This run uses the ASAP7 PDK with modified .lib files. The gates' delay, capacitance and power values were changed, so the results differ from those of the original ASAP7. The other PDK files (.lef, .gds, wire RC) are unchanged.

**src/rtl/multi_ff_sync_filt.sv**
```systemverilog
// -----------------------------------------------------------------------------
// multi_ff_sync_filt
//
// Brings WIDTH independent asynchronous single-bit inputs into the CLK domain.
// Each channel passes through a STAGES-deep flop chain. A glitch filter then
// only lets a new level through once it has been seen for FILT_CYCLES
// consecutive cycles. Registered one-cycle RISE/FALL pulses mark each change
// of the filtered level.
//
// Channels share nothing but the clock and reset. A multi-bit bus passed
// through here is NOT delivered as a coherent word.
//
// Parameters
//   WIDTH       : number of channels (>= 1)
//   STAGES      : synchroniser depth (>= 2)
//   FILT_CYCLES : consecutive cycles a new value must persist before Q
//                 follows (>= 1; 1 = no filtering)
//   NRST_VAL    : per-channel reset level for every sync stage and for Q
//                 (e.g. 1 on a UART RX line that idles high)
//
// Ports
//   CLK  : in,  1     sole clock
//   NRST : in,  1     asynchronous active-low reset. Deassertion must already
//                     be synchronised to CLK upstream.
//   D    : in,  WIDTH asynchronous inputs
//   Q    : out, WIDTH synchronised, filtered levels
//   RISE : out, WIDTH one-cycle pulse when Q[i] goes 0->1
//   FALL : out, WIDTH one-cycle pulse when Q[i] goes 1->0
//
// Latency: a stable change on D set up before capture edge 0 appears on Q
// after edge STAGES+FILT_CYCLES-1.
// -----------------------------------------------------------------------------
module multi_ff_sync_filt #(
  parameter int unsigned      WIDTH       = 8,
  parameter int unsigned      STAGES      = 2,
  parameter int unsigned      FILT_CYCLES = 1,
  parameter logic [WIDTH-1:0] NRST_VAL    = {WIDTH{1'b0}}
) (
  input  logic             CLK,
  input  logic             NRST,
  input  logic [WIDTH-1:0] D,
  output logic [WIDTH-1:0] Q,
  output logic [WIDTH-1:0] RISE,
  output logic [WIDTH-1:0] FALL
);

  // The counter only needs to reach FILT_CYCLES-1. Keep at least one bit so
  // the FILT_CYCLES=1 case still elaborates cleanly.
  localparam int unsigned      CNT_W   = (FILT_CYCLES > 1) ? $clog2(FILT_CYCLES) : 1;
  localparam logic [CNT_W-1:0] CNT_MAX = CNT_W'(FILT_CYCLES - 1);

  // ---------------------------------------------------------------------------
  // Parameter sanity
  // ---------------------------------------------------------------------------
  if (WIDTH < 1) begin : g_bad_width
    $error("multi_ff_sync_filt: WIDTH must be >= 1");
  end
  if (STAGES < 2) begin : g_bad_stages
    $error("multi_ff_sync_filt: STAGES must be >= 2");
  end
  if (FILT_CYCLES < 1) begin : g_bad_filt
    $error("multi_ff_sync_filt: FILT_CYCLES must be >= 1");
  end

  // ---------------------------------------------------------------------------
  // Synchroniser chain
  //
  // sync_reg[0] is the metastability-catching flop. No logic sits between
  // chain flops, so each stage gets a full period to resolve. The whole
  // chain resets to NRST_VAL. This means the first post-reset comparison
  // against Q (also NRST_VAL) sees no spurious difference.
  // ---------------------------------------------------------------------------
  logic [WIDTH-1:0] sync_reg [STAGES];
  logic [WIDTH-1:0] sync_out;

  always_ff @(posedge CLK or negedge NRST) begin
    if (!NRST) begin
      for (int k = 0; k < STAGES; k++) begin
        sync_reg[k] <= NRST_VAL;
      end
    end else begin
      sync_reg[0] <= D;
      for (int k = 1; k < STAGES; k++) begin
        sync_reg[k] <= sync_reg[k-1];
      end
    end
  end

  assign sync_out = sync_reg[STAGES-1];

  // ---------------------------------------------------------------------------
  // Per-channel glitch filter and edge detect
  //
  // cnt counts consecutive cycles in which the synchronised value differs
  // from Q. Any cycle where they agree clears it, so a glitch that falls
  // back to Q before the threshold leaves nothing behind. When the count is
  // already at FILT_CYCLES-1 and the difference persists, Q takes the new
  // value. The matching RISE/FALL pulse is registered in the same edge, so
  // the pulse lines up with the new Q.
  // ---------------------------------------------------------------------------
  genvar gi;
  for (gi = 0; gi < WIDTH; gi++) begin : g_chan
    logic             q_reg;
    logic             q_next;
    logic             rise_reg;
    logic             rise_next;
    logic             fall_reg;
    logic             fall_next;
    logic [CNT_W-1:0] cnt_reg;
    logic [CNT_W-1:0] cnt_next;
    logic             s_bit;

    assign s_bit = sync_out[gi];

    always_comb begin
      q_next    = q_reg;
      cnt_next  = cnt_reg;
      rise_next = 1'b0;
      fall_next = 1'b0;

      if (s_bit == q_reg) begin
        cnt_next = '0;
      end else if (cnt_reg == CNT_MAX) begin
        // Threshold met. Q follows S, and the direction of change selects
        // which pulse fires. RISE and FALL are mutually exclusive by
        // construction.
        q_next    = s_bit;
        cnt_next  = '0;
        rise_next = s_bit;
        fall_next = ~s_bit;
      end else begin
        cnt_next = cnt_reg + 1'b1;
      end
    end

    always_ff @(posedge CLK or negedge NRST) begin
      if (!NRST) begin
        q_reg    <= NRST_VAL[gi];
        cnt_reg  <= '0;
        rise_reg <= 1'b0;
        fall_reg <= 1'b0;
      end else begin
        q_reg    <= q_next;
        cnt_reg  <= cnt_next;
        rise_reg <= rise_next;
        fall_reg <= fall_next;
      end
    end

    assign Q[gi]    = q_reg;
    assign RISE[gi] = rise_reg;
    assign FALL[gi] = fall_reg;
  end

endmodule

```
**config.mk**
```make
export PLATFORM = asap7
export DESIGN_NAME = multi_ff_sync_filt
export DESIGN_NICKNAME = d
export VERILOG_FILES = /design/src/rtl/multi_ff_sync_filt.sv
export SDC_FILE = /design/constraint.sdc
export NUM_CORES = 1
export LEC_CHECK = 0
export BC_NLDM_LIB_FILES = /design/modified/asap7sc7p5t_AO_RVT_FF_nldm_211120.lib /design/modified/asap7sc7p5t_INVBUF_RVT_FF_nldm_220122.lib /design/modified/asap7sc7p5t_OA_RVT_FF_nldm_211120.lib /design/modified/asap7sc7p5t_SIMPLE_RVT_FF_nldm_211120.lib /design/modified/asap7sc7p5t_SEQ_RVT_FF_nldm_220123.lib
export BUFFER_PORTS_ARGS = -buffer_cell BUFx2_ASAP7_75t_R
export CAP_MARGIN = 20
export CORE_MARGIN = 2
export CORE_UTILIZATION = 50
export CORNER = BC
export CTS_BUF_LIST = BUFx16f_ASAP7_75t_R
export DETAILED_ROUTE_END_ITERATION = 8
export PLACE_DENSITY = 0.79
export SYNTH_ARGS = -nofsm -noshare
export SYNTH_HDL_FRONTEND = slang
export SYNTH_SLANG_ARGS = --single-unit
```
**constraint.sdc**
```tcl
# times in ps, capacitances in fF
create_clock -name CLK -period 180 [get_ports CLK]
set_input_delay 18 -clock CLK [delete_from_list [all_inputs] [get_ports CLK]]
set_output_delay 18 -clock CLK [all_outputs]
set_load 2 [all_outputs]
```
**asap7_excerpts/config.mk**
```make
# From asap7/config.mk (excerpt)
# The design's config.mk overrides what is set with ?=.
export DONT_USE_CELLS          = *x1p*_ASAP7* *xp*_ASAP7*
export DONT_USE_CELLS          += SDF* ICG*
export PLACE_DENSITY ?= 0.60
export MIN_ROUTING_LAYER       ?= M2
export MIN_CLK_ROUTING_LAYER   ?= M4
export MAX_ROUTING_LAYER       ?= M7
```
**asap7_excerpts/tech.lef**
```lef
# From asap7/lef/asap7_tech_1x_201209.lef (excerpt)
LAYER M1
  TYPE ROUTING ;
  DIRECTION VERTICAL ;
  PITCH 0.036 ;
  WIDTH 0.018 ;
END M1
LAYER M2
  TYPE ROUTING ;
  DIRECTION HORIZONTAL ;
  WIDTH 0.018 ;
  PITCH 0.045 0.036 ;
END M2
LAYER M3
  TYPE ROUTING ;
  DIRECTION VERTICAL ;
  PITCH 0.036 ;
  WIDTH 0.018 ;
END M3
LAYER M4
  TYPE ROUTING ;
  DIRECTION HORIZONTAL ;
  PITCH 0.048 ;
  WIDTH 0.024 ;
END M4
LAYER M5
  TYPE ROUTING ;
  DIRECTION VERTICAL ;
  PITCH 0.048 ;
  WIDTH 0.024 ;
END M5
LAYER M6
  TYPE ROUTING ;
  DIRECTION HORIZONTAL ;
  PITCH 0.064 ;
  WIDTH 0.032 ;
END M6
LAYER M7
  TYPE ROUTING ;
  DIRECTION VERTICAL ;
  PITCH 0.064 ;
  WIDTH 0.032 ;
  TYPE ROUTING ;
  DIRECTION VERTICAL ;
END M7
# From asap7/lef/asap7sc7p5t_28_R_1x_220121a.lef (excerpt)
SITE asap7sc7p5t
  CLASS CORE ;
  SIZE 0.054 BY 0.270 ;
END asap7sc7p5t
```
**asap7_excerpts/setRC.tcl**
```tcl
# From asap7/setRC.tcl (excerpt)
# Resistance in kohm and capacitance in fF, per um of wire. Final timing uses extracted values instead.
set_layer_rc -layer M2 -resistance 4.62311E-02 -capacitance 1.84542E-01
set_layer_rc -layer M3 -resistance 3.63251E-02 -capacitance 1.53955E-01
set_layer_rc -layer M4 -resistance 2.03083E-02 -capacitance 1.89434E-01
set_layer_rc -layer M5 -resistance 1.93005E-02 -capacitance 1.71593E-01
set_layer_rc -layer M6 -resistance 1.18619E-02 -capacitance 1.76146E-01
set_layer_rc -layer M7 -resistance 1.25311E-02 -capacitance 1.47030E-01
set_wire_rc -signal -resistance 3.23151E-02 -capacitance 1.73323E-01
set_wire_rc -clock -resistance 5.13971E-02 -capacitance 1.44549E-01
```
**asap7_excerpts/modified/cells.lib**
```liberty
/* Modified .lib (not the original ASAP7 values) */
/* Excerpt of the modified library that the flow read. Cells: for some kinds of gate, the type with
   the most instances after synthesis (run 1). Some cells of the worst setup path after layout (run
   1) are included. Delay tables are given for some arcs of that path, cut to the rows and columns
   near its slews and loads. Further tables are examples, with their first few index points only.
   All files have the units and conditions of the first. Other cells, attributes and tables are
   omitted. */
/* /design/modified/asap7sc7p5t_INVBUF_RVT_FF_nldm_220122.lib (modified) */
library (asap7sc7p5t_INVBUF_RVT_FF_nldm_211120) {
  delay_model : table_lookup;
  capacitive_load_unit (1,ff);
  leakage_power_unit : "1pW";
  time_unit : "1ps";
  voltage_unit : "1V";
  input_threshold_pct_fall : 50;
  input_threshold_pct_rise : 50;
  nom_voltage : 0.77;
  output_threshold_pct_fall : 50;
  output_threshold_pct_rise : 50;
  slew_lower_threshold_pct_fall : 10;
  slew_lower_threshold_pct_rise : 10;
  slew_upper_threshold_pct_fall : 90;
  slew_upper_threshold_pct_rise : 90;
  lu_table_template (delay_template_7x7_x1) {
    variable_1 : input_net_transition;
    variable_2 : total_output_net_capacitance;
  }
  power_lut_template (power_template_7x7_x1) {
    variable_1 : input_transition_time;
    variable_2 : total_output_net_capacitance;
  }
  cell (BUFx2_ASAP7_75t_R) {
    area : 0.0729;
    leakage_power () {
      value : 41.7497;
    }
    pin (Y) {
      direction : output;
      function : "A";
      max_capacitance : 92.16;
      timing () {
        related_pin : "A";
        timing_sense : positive_unate;
        timing_type : combinational;
        cell_rise (delay_template_7x7_x1) {
          index_1 ("10, 20");
          index_2 ("1.44, 2.88, 5.76");
          values ( \
            "9.63125, 11.1769, 13.9263", \
            "11.4622, 12.9981, 15.7406" \
          );
        }
      }
      internal_power () {
        related_pin : "A";
        rise_power (power_template_7x7_x1) {
          index_1 ("5, 10, 20");
          index_2 ("1.44, 2.88, 5.76");
          values ( \
            "0.34472, 0.360451, 0.377148", \
            "0.334401, 0.348099, 0.363995", \
            "0.325641, 0.335211, 0.343725" \
          );
        }
      }
    }
    pin (A) {
      direction : input;
      capacitance : 0.82517;
      rise_capacitance : 0.82517;
      fall_capacitance : 0.82469;
    }
  }
  cell (INVx1_ASAP7_75t_R) {
    area : 0.04374;
    leakage_power () {
      value : 19.8959;
    }
    pin (Y) {
      direction : output;
      function : "!A";
      max_capacitance : 46.08;
    }
    pin (A) {
      direction : input;
      capacitance : 0.957202;
      rise_capacitance : 0.957149;
      fall_capacitance : 0.957202;
    }
  }
  cell (INVx4_ASAP7_75t_R) {
    area : 0.08748;
    pin (Y) {
      direction : output;
      function : "!A";
      max_capacitance : 184.32;
      timing () {
        related_pin : "A";
        timing_sense : negative_unate;
        timing_type : combinational;
        cell_rise (delay_template_7x7_x1) {
          index_1 ("40, 80, 160");
          index_2 ("2.88, 5.76");
          values ( \
            "9.75762, 13.2361", \
            "13.0782, 17.8288", \
            "18.0204, 24.2247" \
          );
        }
      }
    }
    pin (A) {
      direction : input;
      capacitance : 3.63062;
      rise_capacitance : 3.63062;
      fall_capacitance : 3.62545;
    }
  }
}
/* /design/modified/asap7sc7p5t_SIMPLE_RVT_FF_nldm_211120.lib (modified) */
library (asap7sc7p5t_SIMPLE_RVT_FF_nldm_250407) {
  lu_table_template (delay_template_7x7) {
    variable_1 : input_net_transition;
    variable_2 : total_output_net_capacitance;
  }
  power_lut_template (power_template_7x7) {
    variable_1 : input_transition_time;
    variable_2 : total_output_net_capacitance;
  }
  cell (AND2x4_ASAP7_75t_R) {
    area : 0.1458;
    cell_leakage_power : 138.915;
    leakage_power () {
      value : 138.915;
    }
    pin (Y) {
      direction : output;
      function : "(A * B)";
      max_capacitance : 184.32;
      timing () {
        related_pin : "A";
        timing_sense : positive_unate;
        timing_type : combinational;
        cell_rise (delay_template_7x7) {
          index_1 ("5, 10");
          index_2 ("2.88, 5.76, 11.52");
          values ( \
            "11.1857, 13.1595, 16.5665", \
            "11.9557, 13.9299, 17.3384" \
          );
        }
      }
      internal_power () {
        related_pin : "B";
        rise_power (power_template_7x7) {
          index_1 ("5, 10");
          index_2 ("2.88, 5.76, 11.52");
          values ( \
            "1.14254, 1.18109, 1.21917", \
            "1.12567, 1.16255, 1.20206" \
          );
        }
      }
    }
    pin (A) {
      direction : input;
      capacitance : 1.39908;
      rise_capacitance : 1.39908;
      fall_capacitance : 1.37104;
    }
    pin (B) {
      direction : input;
      capacitance : 1.34825;
      rise_capacitance : 1.34586;
      fall_capacitance : 1.34825;
    }
  }
  cell (TIEHIx1_ASAP7_75t_R) {
    area : 0.04374;
    cell_leakage_power : 0.657283;
    leakage_power () {
      value : 0.657283;
    }
    pin (H) {
      direction : output;
      function : "1";
    }
  }
}
/* /design/modified/asap7sc7p5t_SEQ_RVT_FF_nldm_220123.lib (modified) */
library (asap7sc7p5t_SEQ_RVT_FF_nldm_220123) {
  lu_table_template (delay_template_7x7) {
    variable_1 : input_net_transition;
    variable_2 : total_output_net_capacitance;
  }
  power_lut_template (passive_power_template_7x1) {
    variable_1 : input_transition_time;
  }
  cell (DFFASRHQNx1_ASAP7_75t_R) {
    area : 0.37908;
    leakage_power () {
      value : 108.682;
    }
    pin (QN) {
      direction : output;
      function : "IQN";
      max_capacitance : 46.08;
      timing () {
        related_pin : "CLK";
        timing_sense : non_unate;
        timing_type : rising_edge;
        cell_fall (delay_template_7x7) {
          index_1 ("5, 10");
          index_2 ("2.88, 5.76, 11.52");
          values ( \
            "49.562, 59.7733, 76.2412", \
            "51.1922, 61.4004, 77.8677" \
          );
        }
      }
    }
    pin (CLK) {
      direction : input;
      capacitance : 0.548436;
      rise_capacitance : 0.548436;
      fall_capacitance : 0.548224;
      internal_power () {
        when : "(!D * !RESETN * !SETN * !QN)";
        rise_power (passive_power_template_7x1) {
          index_1 ("5, 10, 20");
          values ( \
            "0.5352, 0.527456, 0.519955" \
          );
        }
      }
    }
    pin (D) {
      direction : input;
      capacitance : 0.679538;
      rise_capacitance : 0.679538;
      fall_capacitance : 0.676357;
    }
    pin (RESETN) {
      direction : input;
      capacitance : 0.875171;
      rise_capacitance : 0.875171;
      fall_capacitance : 0.87233;
    }
    pin (SETN) {
      direction : input;
      capacitance : 1.26926;
      rise_capacitance : 1.2667;
      fall_capacitance : 1.26926;
    }
    ff (IQN,IQNN) {
      clear : "!SETN";
      clocked_on : "CLK";
      next_state : "!D";
      preset : "!RESETN";
    }
  }
}
```
Results with the modified .lib:
* The excerpt's cells in the synthesized netlist (run 1)
Instances and area:
- DFFASRHQNx1 | count 40, area 15.163 µm²
- BUFx2 | count 24, area 1.750 µm²
- INVx1 | count 24, area 1.050 µm²
- AND2x4 | count 16, area 2.333 µm²
- INVx4 | count 16, area 1.400 µm²
- TIEHIx1 | count 1, area 0.044 µm²
- all cells | count 121, area 21.739 µm²

* Cell delays on the worst setup path of the routed design (run 1)
Extracted parasitics: loads include the wires, and delays are computed at the effective capacitance, not at the whole load.
Start of the path: kind flip-flop to output port, clock arrival at the launching flip-flop 22.3 ps
Arcs:
- DFFASRHQNx1 | arc CLK -> QN, edge in and out rise -> fall, input wire delay 0.0 ps, input slew 5.8 ps, fanout 2, load 5.31 fF, arc delay 58.1 ps, arrival at the output 80.4 ps
- INVx4 | arc A -> Y, edge in and out fall -> rise, input wire delay 0.5 ps, input slew 42.5 ps, fanout 2, load 2.34 fF, arc delay 9.3 ps, arrival at the output 90.1 ps
- BUFx2 | arc A -> Y, edge in and out rise -> rise, input wire delay 0.1 ps, input slew 11.0 ps, fanout 1, load 2.24 fF, arc delay 10.5 ps, arrival at the output 100.8 ps
At the end point: arrival time 101.1 ps, required time 162.0 ps, setup slack 60.9 ps

Results with the modified .lib:
==> metrics.txt, run 1 <==
Final Hold Vio Count 4; net count of the finished layout 202; Worst Path Arrival 101 ps; period utilisation layout 66.2%; Port Buffers 33; Post-Syn Area 21.7 um2; Num CTS Buffers 5; vias in the first global route 1,030; M2 Use GR 5.56%; setup TNS 0 ps; prevailing post-synth register cell DFFASRHQNx1; Hold WS -2.79 ps; Max Cap Viol 0; root buf cell BUFx16f; Seq/Total Area, Yosys 69.8%; Via-to-Cell Ratio 4.13; setup violators final 0; Mapped Cells 121; most frequent cell after synthesis DFFASRHQNx1; starting density of the core 53.6%; Final ANT Viol Nets 0; pin count of the biggest net entering global routing 41; post-synthesis cell type count 6; Compound-Gate Fraction of Synth Area 0%; Cell Pwr Density 38,200 mW/mm2; Required @ worst endpoint 162 ps; DP Wirelength 219 um; row count 23; synthesis-to-layout area growth 30.2%; TritonCTS clock tree built; failing checks hold timing; first-pass GRT wire length 475 um; Reg2Reg Setup Slack 85 ps; # DRC 0; num ports 34; Max Buffers Root-to-Sink 2; largest family of logic cells by synthesized area buffers and inverters; VDD IR max 16.5 mV; Design Power 1.08 mW; Synth area leaders DFFASRHQNx1 70%, AND2x4 11%, BUFx2 8.0%, INVx4 6.4%, INVx1 4.8%; GRT Total Usage 3.46%; fin crit period 119 ps; wire per inst 1.17 um; sinks on the clock net 40; Critical Path End Type output port; # Post-CTS Setup Buffers 0; routed via count 984; M3 Usage GRT 7.21%; Die H 10.6 um; CTS resizes 0; Lkg Pwr 7.59 nW; RSZ-0062 raised after global routing no; worst path cell trace INVx4, BUFx2; Synth Register Bits 40; Clock Latency Late Sink 22 ps; YS warnings 1; Adder-Cell Fraction of Synth Area 0%; simple-gate share of the synthesized area 10.7%; Placer Congestion 0.502; slew margin rel. 64.6%; fin. max-slew vios 0; routed wire length 278 um; CP max FO 2; htree depth 2; Critical Path Slowest Stage Cell DFFASRHQNx1; DIE AREA 112 um2; WS Path Type reg2out; final setup skew 1.99 ps; ys async rst share 100%; CORE AREA 40.6 um2; outcome finished, violations left; TritonRoute pass-1 iters 2; Worst-path clk slew 6 ps; Ant. Diodes 0; Worst Path Buf+Inv 2; Largest delay share family, worst path flip-flops; M4 GRT Util 2.66%; filler cell count 217; Worst Slack Setup Final 60.9 ps; DRT iter0 DRCs 19; die width 10.6 um; hold buffers post-CTS 16; Tightest Pin Transition 113 ps; Startpoint Class flop; utilization after layout 69.8%; post-synth top area cell DFFASRHQNx1; top cell type's share of synthesized area 69.8%; pre-CTS setup slack 84.6 ps; gr ovfl total 0; gr busiest metal M3; worst hold-check path type in2async; XOR/XNOR share of the synthesized area 0%; CP peak stage delay 58 ps; syn avg cell area 0.180 um2; fmax 8390 MHz; synth cell count leaders 40 x DFFASRHQNx1, 24 x BUFx2, 24 x INVx1; share of cells above drive strength 1 45.3%
## cell usage in the layout, fill, tap and decap left out
cell type and n:
BUFx2 49, DFFASRHQNx1 40, TIEHIx1 40, INVx1 25, INVx4 16, AND2x4 16
BUFx16f 5, INVx2 1
## metrics by stage
| step | instance area [um2] | std cells |
|---|---|---|
| floorplan | 23.4 | 160 |
| global placement | 25.4 | 215 |
| detailed placement | 25.4 | 215 |
| CTS | 28.3 | 238 |
| global route | 28.3 | 238 |
| finish | 28.3 | 238 |
## routing by layer
layer / part of all wire (%) / routed length (um) / vias up
M3: 53 / 147 / 38
M7: 0 / 0 / -
M5: 4.7 / 13 / 0
M1: - / - / 398
M2: 32 / 88 / 528
M4: 10 / 29 / 20
M6: 0 / 0 / 0
## worst paths after layout
| path | cells past startpoint | to | start |
|---|---|---|---|
| worst max-delay path | 2 | Q[1] | g_chan[1].q_reg |
| worst min-delay path | 1 | sync_reg[9] | NRST |
| worst max register to register | 2 | g_chan[1].fall_reg | g_chan[1].q_reg |
| worst min register to register | 1 | sync_out[1] | sync_reg[9] |
| max in group asynchronous | 1 | g_chan[6].fall_reg | NRST |
| min in group CLK | 3 | sync_reg[14] | D[6] |
## cells by family (layout without fill, tap and decap cells)
family	Yosys count	after routing
buffers and inverters	64	96
DFF	40	40
and+or+nand+nor	16	16
other	1	40
## area by class of cell
| type | count | area (um2) | share of cell area, % |
|---|---|---|---|
| timing repair buffer | 49 | 3.57 | 12.6 |
| sequential | 40 | 15.2 | 53.6 |
| tie | 40 | 1.75 | 6.18 |
| inverter | 40 | 2.45 | 8.65 |
| tap | 46 | 1.34 | 4.74 |
| clock inverter | 2 | 0.102 | 0.360 |
| clock buffer | 5 | 1.60 | 5.66 |
| multi-input combinational | 16 | 2.33 | 8.24 |
## power breakdown
| part | switching [mW] | internal [mW] | leakage (nW) |
|---|---|---|---|
| registers | 0.0179 | 0.436 | 2.64 |
| logic | 0.0392 | 0.0477 | 4.14 |
| clock network | 0.149 | 0.393 | 0.813 |
Note: power is estimated with default switching activity, not from simulation.
==> run 2, diff against run 1 <==
==> constraint.sdc (replaced) <==
# times in ps, capacitances in fF
create_clock -name CLK -period 110 [get_ports CLK]
set_input_delay 11 -clock CLK [delete_from_list [all_inputs] [get_ports CLK]]
set_output_delay 11 -clock CLK [all_outputs]
set_load 2 [all_outputs]
Results with the modified .lib:
==> metrics.txt, run 2 (synthesized netlist as in run 1, its figures left out) <==
fin. max-slew vios 0; Worst Path Buf+Inv 3; final setup skew 2.31 ps; worst hold stages 3; commonest non-fill, non-tap cell in the layout BUFx2; num ports 34; slew margin rel. 69.6%; highest-count cells in the layout ignoring fill and taps 55 x BUFx2, 40 x DFFASRHQNx1, 40 x TIEHIx1; wire per inst 1.17 um; Placed Area 25.4 um2; hold_sp D[2]; Worst Hold End sync_reg[10]; DP Wirelength 221 um; Critical Path Slowest Stage Cell DFFASRHQNx1; CORE AREA 40.6 um2; Final Non-Filler Cells 252; gr ovfl total 0; reg-to-reg startpoint sync_out[1]; pin count of the biggest net entering global routing 41; starting density of the core 53.6%; Critical Path End Type output port; VDD IR max 27.2 mV; DRT iter0 DRCs 37; synthesis-to-layout area growth 35.5%; first-pass GRT wire length 515 um; CTS resizes 0; Largest delay share family, worst path flip-flops; Worst Path Arrival 94 ps; Final ANT Viol Nets 0; Port Buffers 33; Lkg Pwr 7.96 nW; Required @ worst endpoint 99 ps; WS Path Type reg2out; TritonRoute pass-1 iters 3; worst path cell trace BUFx3, INVx4, BUFx2; setup violators final 0; CP peak stage delay 42 ps; Placer Congestion 0.498; Startpoint Class flop; DIE AREA 112 um2; CP max FO 2; Worst-path clk slew 6 ps; post-route cell area 29.5 um2; Reg2Reg Setup Slack 16 ps; Via-to-Cell Ratio 4.17; Cell Pwr Density 60,900 mW/mm2; Clock Latency Late Sink 23 ps; FF-to-FF End g_chan[1].rise_reg; fmax 9510 MHz; routed via count 1,051; Ant. Diodes 0; dpl cells 215; setup TNS 0 ps; Final Hold Vio Count 0; Tightest Pin Transition 97.4 ps; period utilisation layout 95.6%; Reg2Reg Depth 2; Max Cap Viol 0; Max Buffers Root-to-Sink 2; share of cells above drive strength 1 49.0%; outcome complete, no violations; routed wire length 296 um; fin crit period 105 ps; root buf cell BUFx16f; Die H 10.6 um; GRT Total Usage 3.70%; worst hold-check path type in2reg; row count 23; vias in the first global route 1,120; net count of the finished layout 216; # DRC 0; die width 10.6 um; TritonCTS clock tree built; Num CTS Buffers 5; sinks on the clock net 40; htree depth 2; RSZ-0062 raised after global routing no
[run 2: final cells by class]
type | count | area (um2)
Sequential cell | 40 | 15.2
Fill cell | 194 | 11.1
Timing Repair Buffer | 63 | 4.71
Inverter | 40 | 2.45
Multi-Input combinational cell | 16 | 2.33
Tie cell | 40 | 1.75
Clock buffer | 5 | 1.60
Tap cell | 46 | 1.34
Clock inverter | 2 | 0.102
[run 2: layer usage]
layer  share of wire (%)  GRT usage (%)  vias to the layer above  wire [um]
M7                     0              0                        -          0
M4                   9.5           2.48                       24         28
M6                     0              0                        0          0
M5                   4.7           1.85                        0         14
M2                    31           6.45                      551         93
M1                     -              -                      426          -
M3                    54           7.46                       50        159
[run 2: repair_timing]
item,4_1_cts,5_1_grt
hold buffers,20,2
endpoints found under the hold margin,23,2
setup buffers,8,0
endpoints found under the setup margin,8,0
[run 2: stage by stage]
step	power, mW	util, %	hold slack, ps	worst slack [ps]
floorplan	0.845	-	-6.92	19.7
global placement	0.871	62.7	7.97	18.4
detailed placement	0.874	62.7	8.01	17.4
CTS	1.80	72.2	0.0301	5.36
global route	1.83	72.6	0.108	1.99
finish	1.79	72.6	0.875	4.83
[run 2: worst reg2reg max path: cells and delay by family, from the launching register on]
| kind | cells | stage delay (ps) |
|---|---|---|
| and+or+nand+nor | 1 | 11 |
| buffers and inverters | 1 | 10 |
| DFF | 1 | 58 |
[run 2: how the worst max path moves through the flow]
stage	start	to	slack, ps	cells after the start
floorplan	g_chan[0].q_reg	g_chan[0].fall_reg	20	2
global placement	g_chan[4].q_reg	g_chan[4].fall_reg	18	2
detailed placement	g_chan[1].q_reg	g_chan[1].fall_reg	17	2
CTS	g_chan[2].q_reg	Q[2]	5	3
global route	g_chan[2].q_reg	Q[2]	2	3
finish	g_chan[2].q_reg	Q[2]	5	3
[run 2: report_power, final]
part / internal (mW) / switching, mW / total, mW
logic: 0.0934 / 0.0773 / 0.171
clock network: 0.643 / 0.248 / 0.891
registers: 0.713 / 0.0202 / 0.733
total: 1.45 / 0.345 / 1.79
==> run 3, diff against run 2 <==
--- a/config.mk
+++ b/config.mk
@@ -8,6 +8,7 @@
 export BC_NLDM_LIB_FILES = /design/modified/asap7sc7p5t_AO_RVT_FF_nldm_211120.lib /design/modified/asap7sc7p5t_INVBUF_RVT_FF_nldm_220122.lib /design/modified/asap7sc7p5t_OA_RVT_FF_nldm_211120.lib /design/modified/asap7sc7p5t_SIMPLE_RVT_FF_nldm_211120.lib /design/modified/asap7sc7p5t_SEQ_RVT_FF_nldm_220123.lib
 export BUFFER_PORTS_ARGS = -buffer_cell BUFx2_ASAP7_75t_R
 export CAP_MARGIN = 20
+export CORE_ASPECT_RATIO = 0.6
 export CORE_MARGIN = 2
 export CORE_UTILIZATION = 50
 export CORNER = BC
==> constraint.sdc (replaced) <==
# times in ps, capacitances in fF
create_clock -name CLK -period 110 [get_ports CLK]
set_input_delay 16.5 -clock CLK [delete_from_list [all_inputs] [get_ports CLK]]
set_output_delay 16.5 -clock CLK [all_outputs]
set_load 2 [all_outputs]
Results with the modified .lib:
==> metrics.txt, run 3 (synthesized netlist as in run 1, its figures left out) <==
Reg2Reg Setup Slack 15 ps; failing checks hold timing; first-pass GRT wire length 505 um; reg-to-reg startpoint sync_out[6]; wire length on M4 34 um; Register Area 15.2 um2; multi-input logic area 2.33 um2; setup violators final 0; Worst Path Arrival 92 ps; M3 WL 166 um; TritonCTS clock tree built; Final ANT Viol Nets 0; DRT iter0 DRCs 71; Lkg Pwr 8.06 nW; fmax 9230 MHz; wl on M2 87 um; WS Path Type reg2out; highest-count cells in the layout ignoring fill and taps 45 x BUFx2, 40 x DFFASRHQNx1, 40 x TIEHIx1; RSZ-0062 raised after global routing yes; Via-to-Cell Ratio 4.53; DIE AREA 114 um2; routed wire length 304 um; fin crit period 108 ps; Ant. Diodes 0; Num CTS Buffers 5; Max Cap Viol 0; GRT Total Usage 3.61%; gr ovfl total 0; Required @ worst endpoint 94 ps; CP max FO 2; Reg2Reg Depth 2; final setup skew 1.80 ps; Die H 9.11 um; vias in the first global route 1,192; VDD IR max 20.5 mV; Tightest Pin Transition 106 ps; htree depth 2; fin. max-slew vios 0; TritonRoute pass-1 iters 2; Worst Slack Setup Final 1.64 ps; filler cell count 210; share of cells above drive strength 1 49.0%; row count 18; starting density of the core 53.1%; Placer Congestion 0.511; net count of the finished layout 215; Cell Pwr Density 61,800 mW/mm2; sinks on the clock net 40; Final Hold Vio Count 3; # DRC 0; FF-to-FF End g_chan[6].rise_reg; worst hold-check path type in2async; Max Buffers Root-to-Sink 2; DP Wirelength 229 um; CORE AREA 40.9 um2; pre-CTS setup slack 16.1 ps; root buf cell BUFx16f; Port Buffers 33; Startpoint Class flop; wire per inst 1.26 um; Clock Latency Late Sink 23 ps; pin count of the biggest net entering global routing 41; period utilisation layout 98.5%; num ports 34; outcome finished, violations left; commonest non-fill, non-tap cell in the layout BUFx2; synthesis-to-layout area growth 34.7%; routed via count 1,096; slew margin rel. 66.9%; Hold WS -2.04 ps; Critical Path End Type output port; die width 12.5 um; Worst-path clk slew 6 ps
## run 3: changes by cell type in the layout (fill, tap and decap cells not counted), sizes merged
| cell | previous run | this run |
|---|---|---|
| BUF | 68 | 67 |
| INV | 42 | 43 |
## run 3: final cells by class
type	instances	area share [%]
Timing Repair Buffer	62	16.3
Multi-Input combinational cell	16	7.97
Clock inverter	3	0.548
Clock buffer	5	5.48
Inverter	40	8.37
Sequential cell	40	51.8
Tap cell	36	3.59
Tie cell	40	5.98
## run 3: metrics by stage
stage               utilization [%]  power (mW)  std cells  setup TNS [ps]  cell area (um2)
floorplan                         -       0.845        160               0             23.4
global placement               61.4       0.872        205               0             25.2
detailed placement             61.4       0.875        205               0             25.2
CTS                            70.3        1.81        237               0             28.8
global route                   71.5        1.84        242          -0.864             29.3
finish                         71.5        1.81        242               0             29.3
## run 3: worst max-delay path by stage
stage          depth (start not counted)       startpoint  endpoint  slack [ps]
2_1_floorplan                          2  g_chan[4].q_reg      Q[4]          19
5_1_grt                                3  g_chan[0].q_reg      Q[0]        -0.6
4_1_cts                                3  g_chan[5].q_reg      Q[5]         0.8
6_report                               3  g_chan[6].q_reg      Q[6]           2
3_3_place_gp                           2  g_chan[5].q_reg      Q[5]          17
3_5_place_dp                           2  g_chan[0].q_reg      Q[0]          16
## run 3: repair_timing
item / in CTS / in global routing
hold buffers: 16 / 0
gates resized for setup: 0 / 4
setup buffers: 8 / 5
gates cloned: 0 / 0
endpoints found under the setup margin: 8 / 5
endpoints found under the hold margin: 8 / 0
## run 3: routing by layer
| layer | GRT usage (%) | share of wire, % | up-vias |
|---|---|---|---|
| M7 | 0 | 0 | - |
| M6 | 0 | 0 | 0 |
| M5 | 1.51 | 5.3 | 0 |
| M4 | 2.49 | 11 | 27 |
| M3 | 8.18 | 55 | 48 |
| M2 | 5.49 | 29 | 596 |
| M1 | - | - | 425 |
## run 3: where the power goes
| part | total (mW) | internal, mW | switching (mW) |
|---|---|---|---|
| clock network | 0.902 | 0.648 | 0.254 |
| logic | 0.175 | 0.0963 | 0.0783 |
| registers | 0.733 | 0.712 | 0.0203 |
## run 3: critical path, cell delays in order (launching register included)
cell,delay (ps)
DFFASRHQNx1,41
BUFx3,13
INVx4,5
BUFx3,9
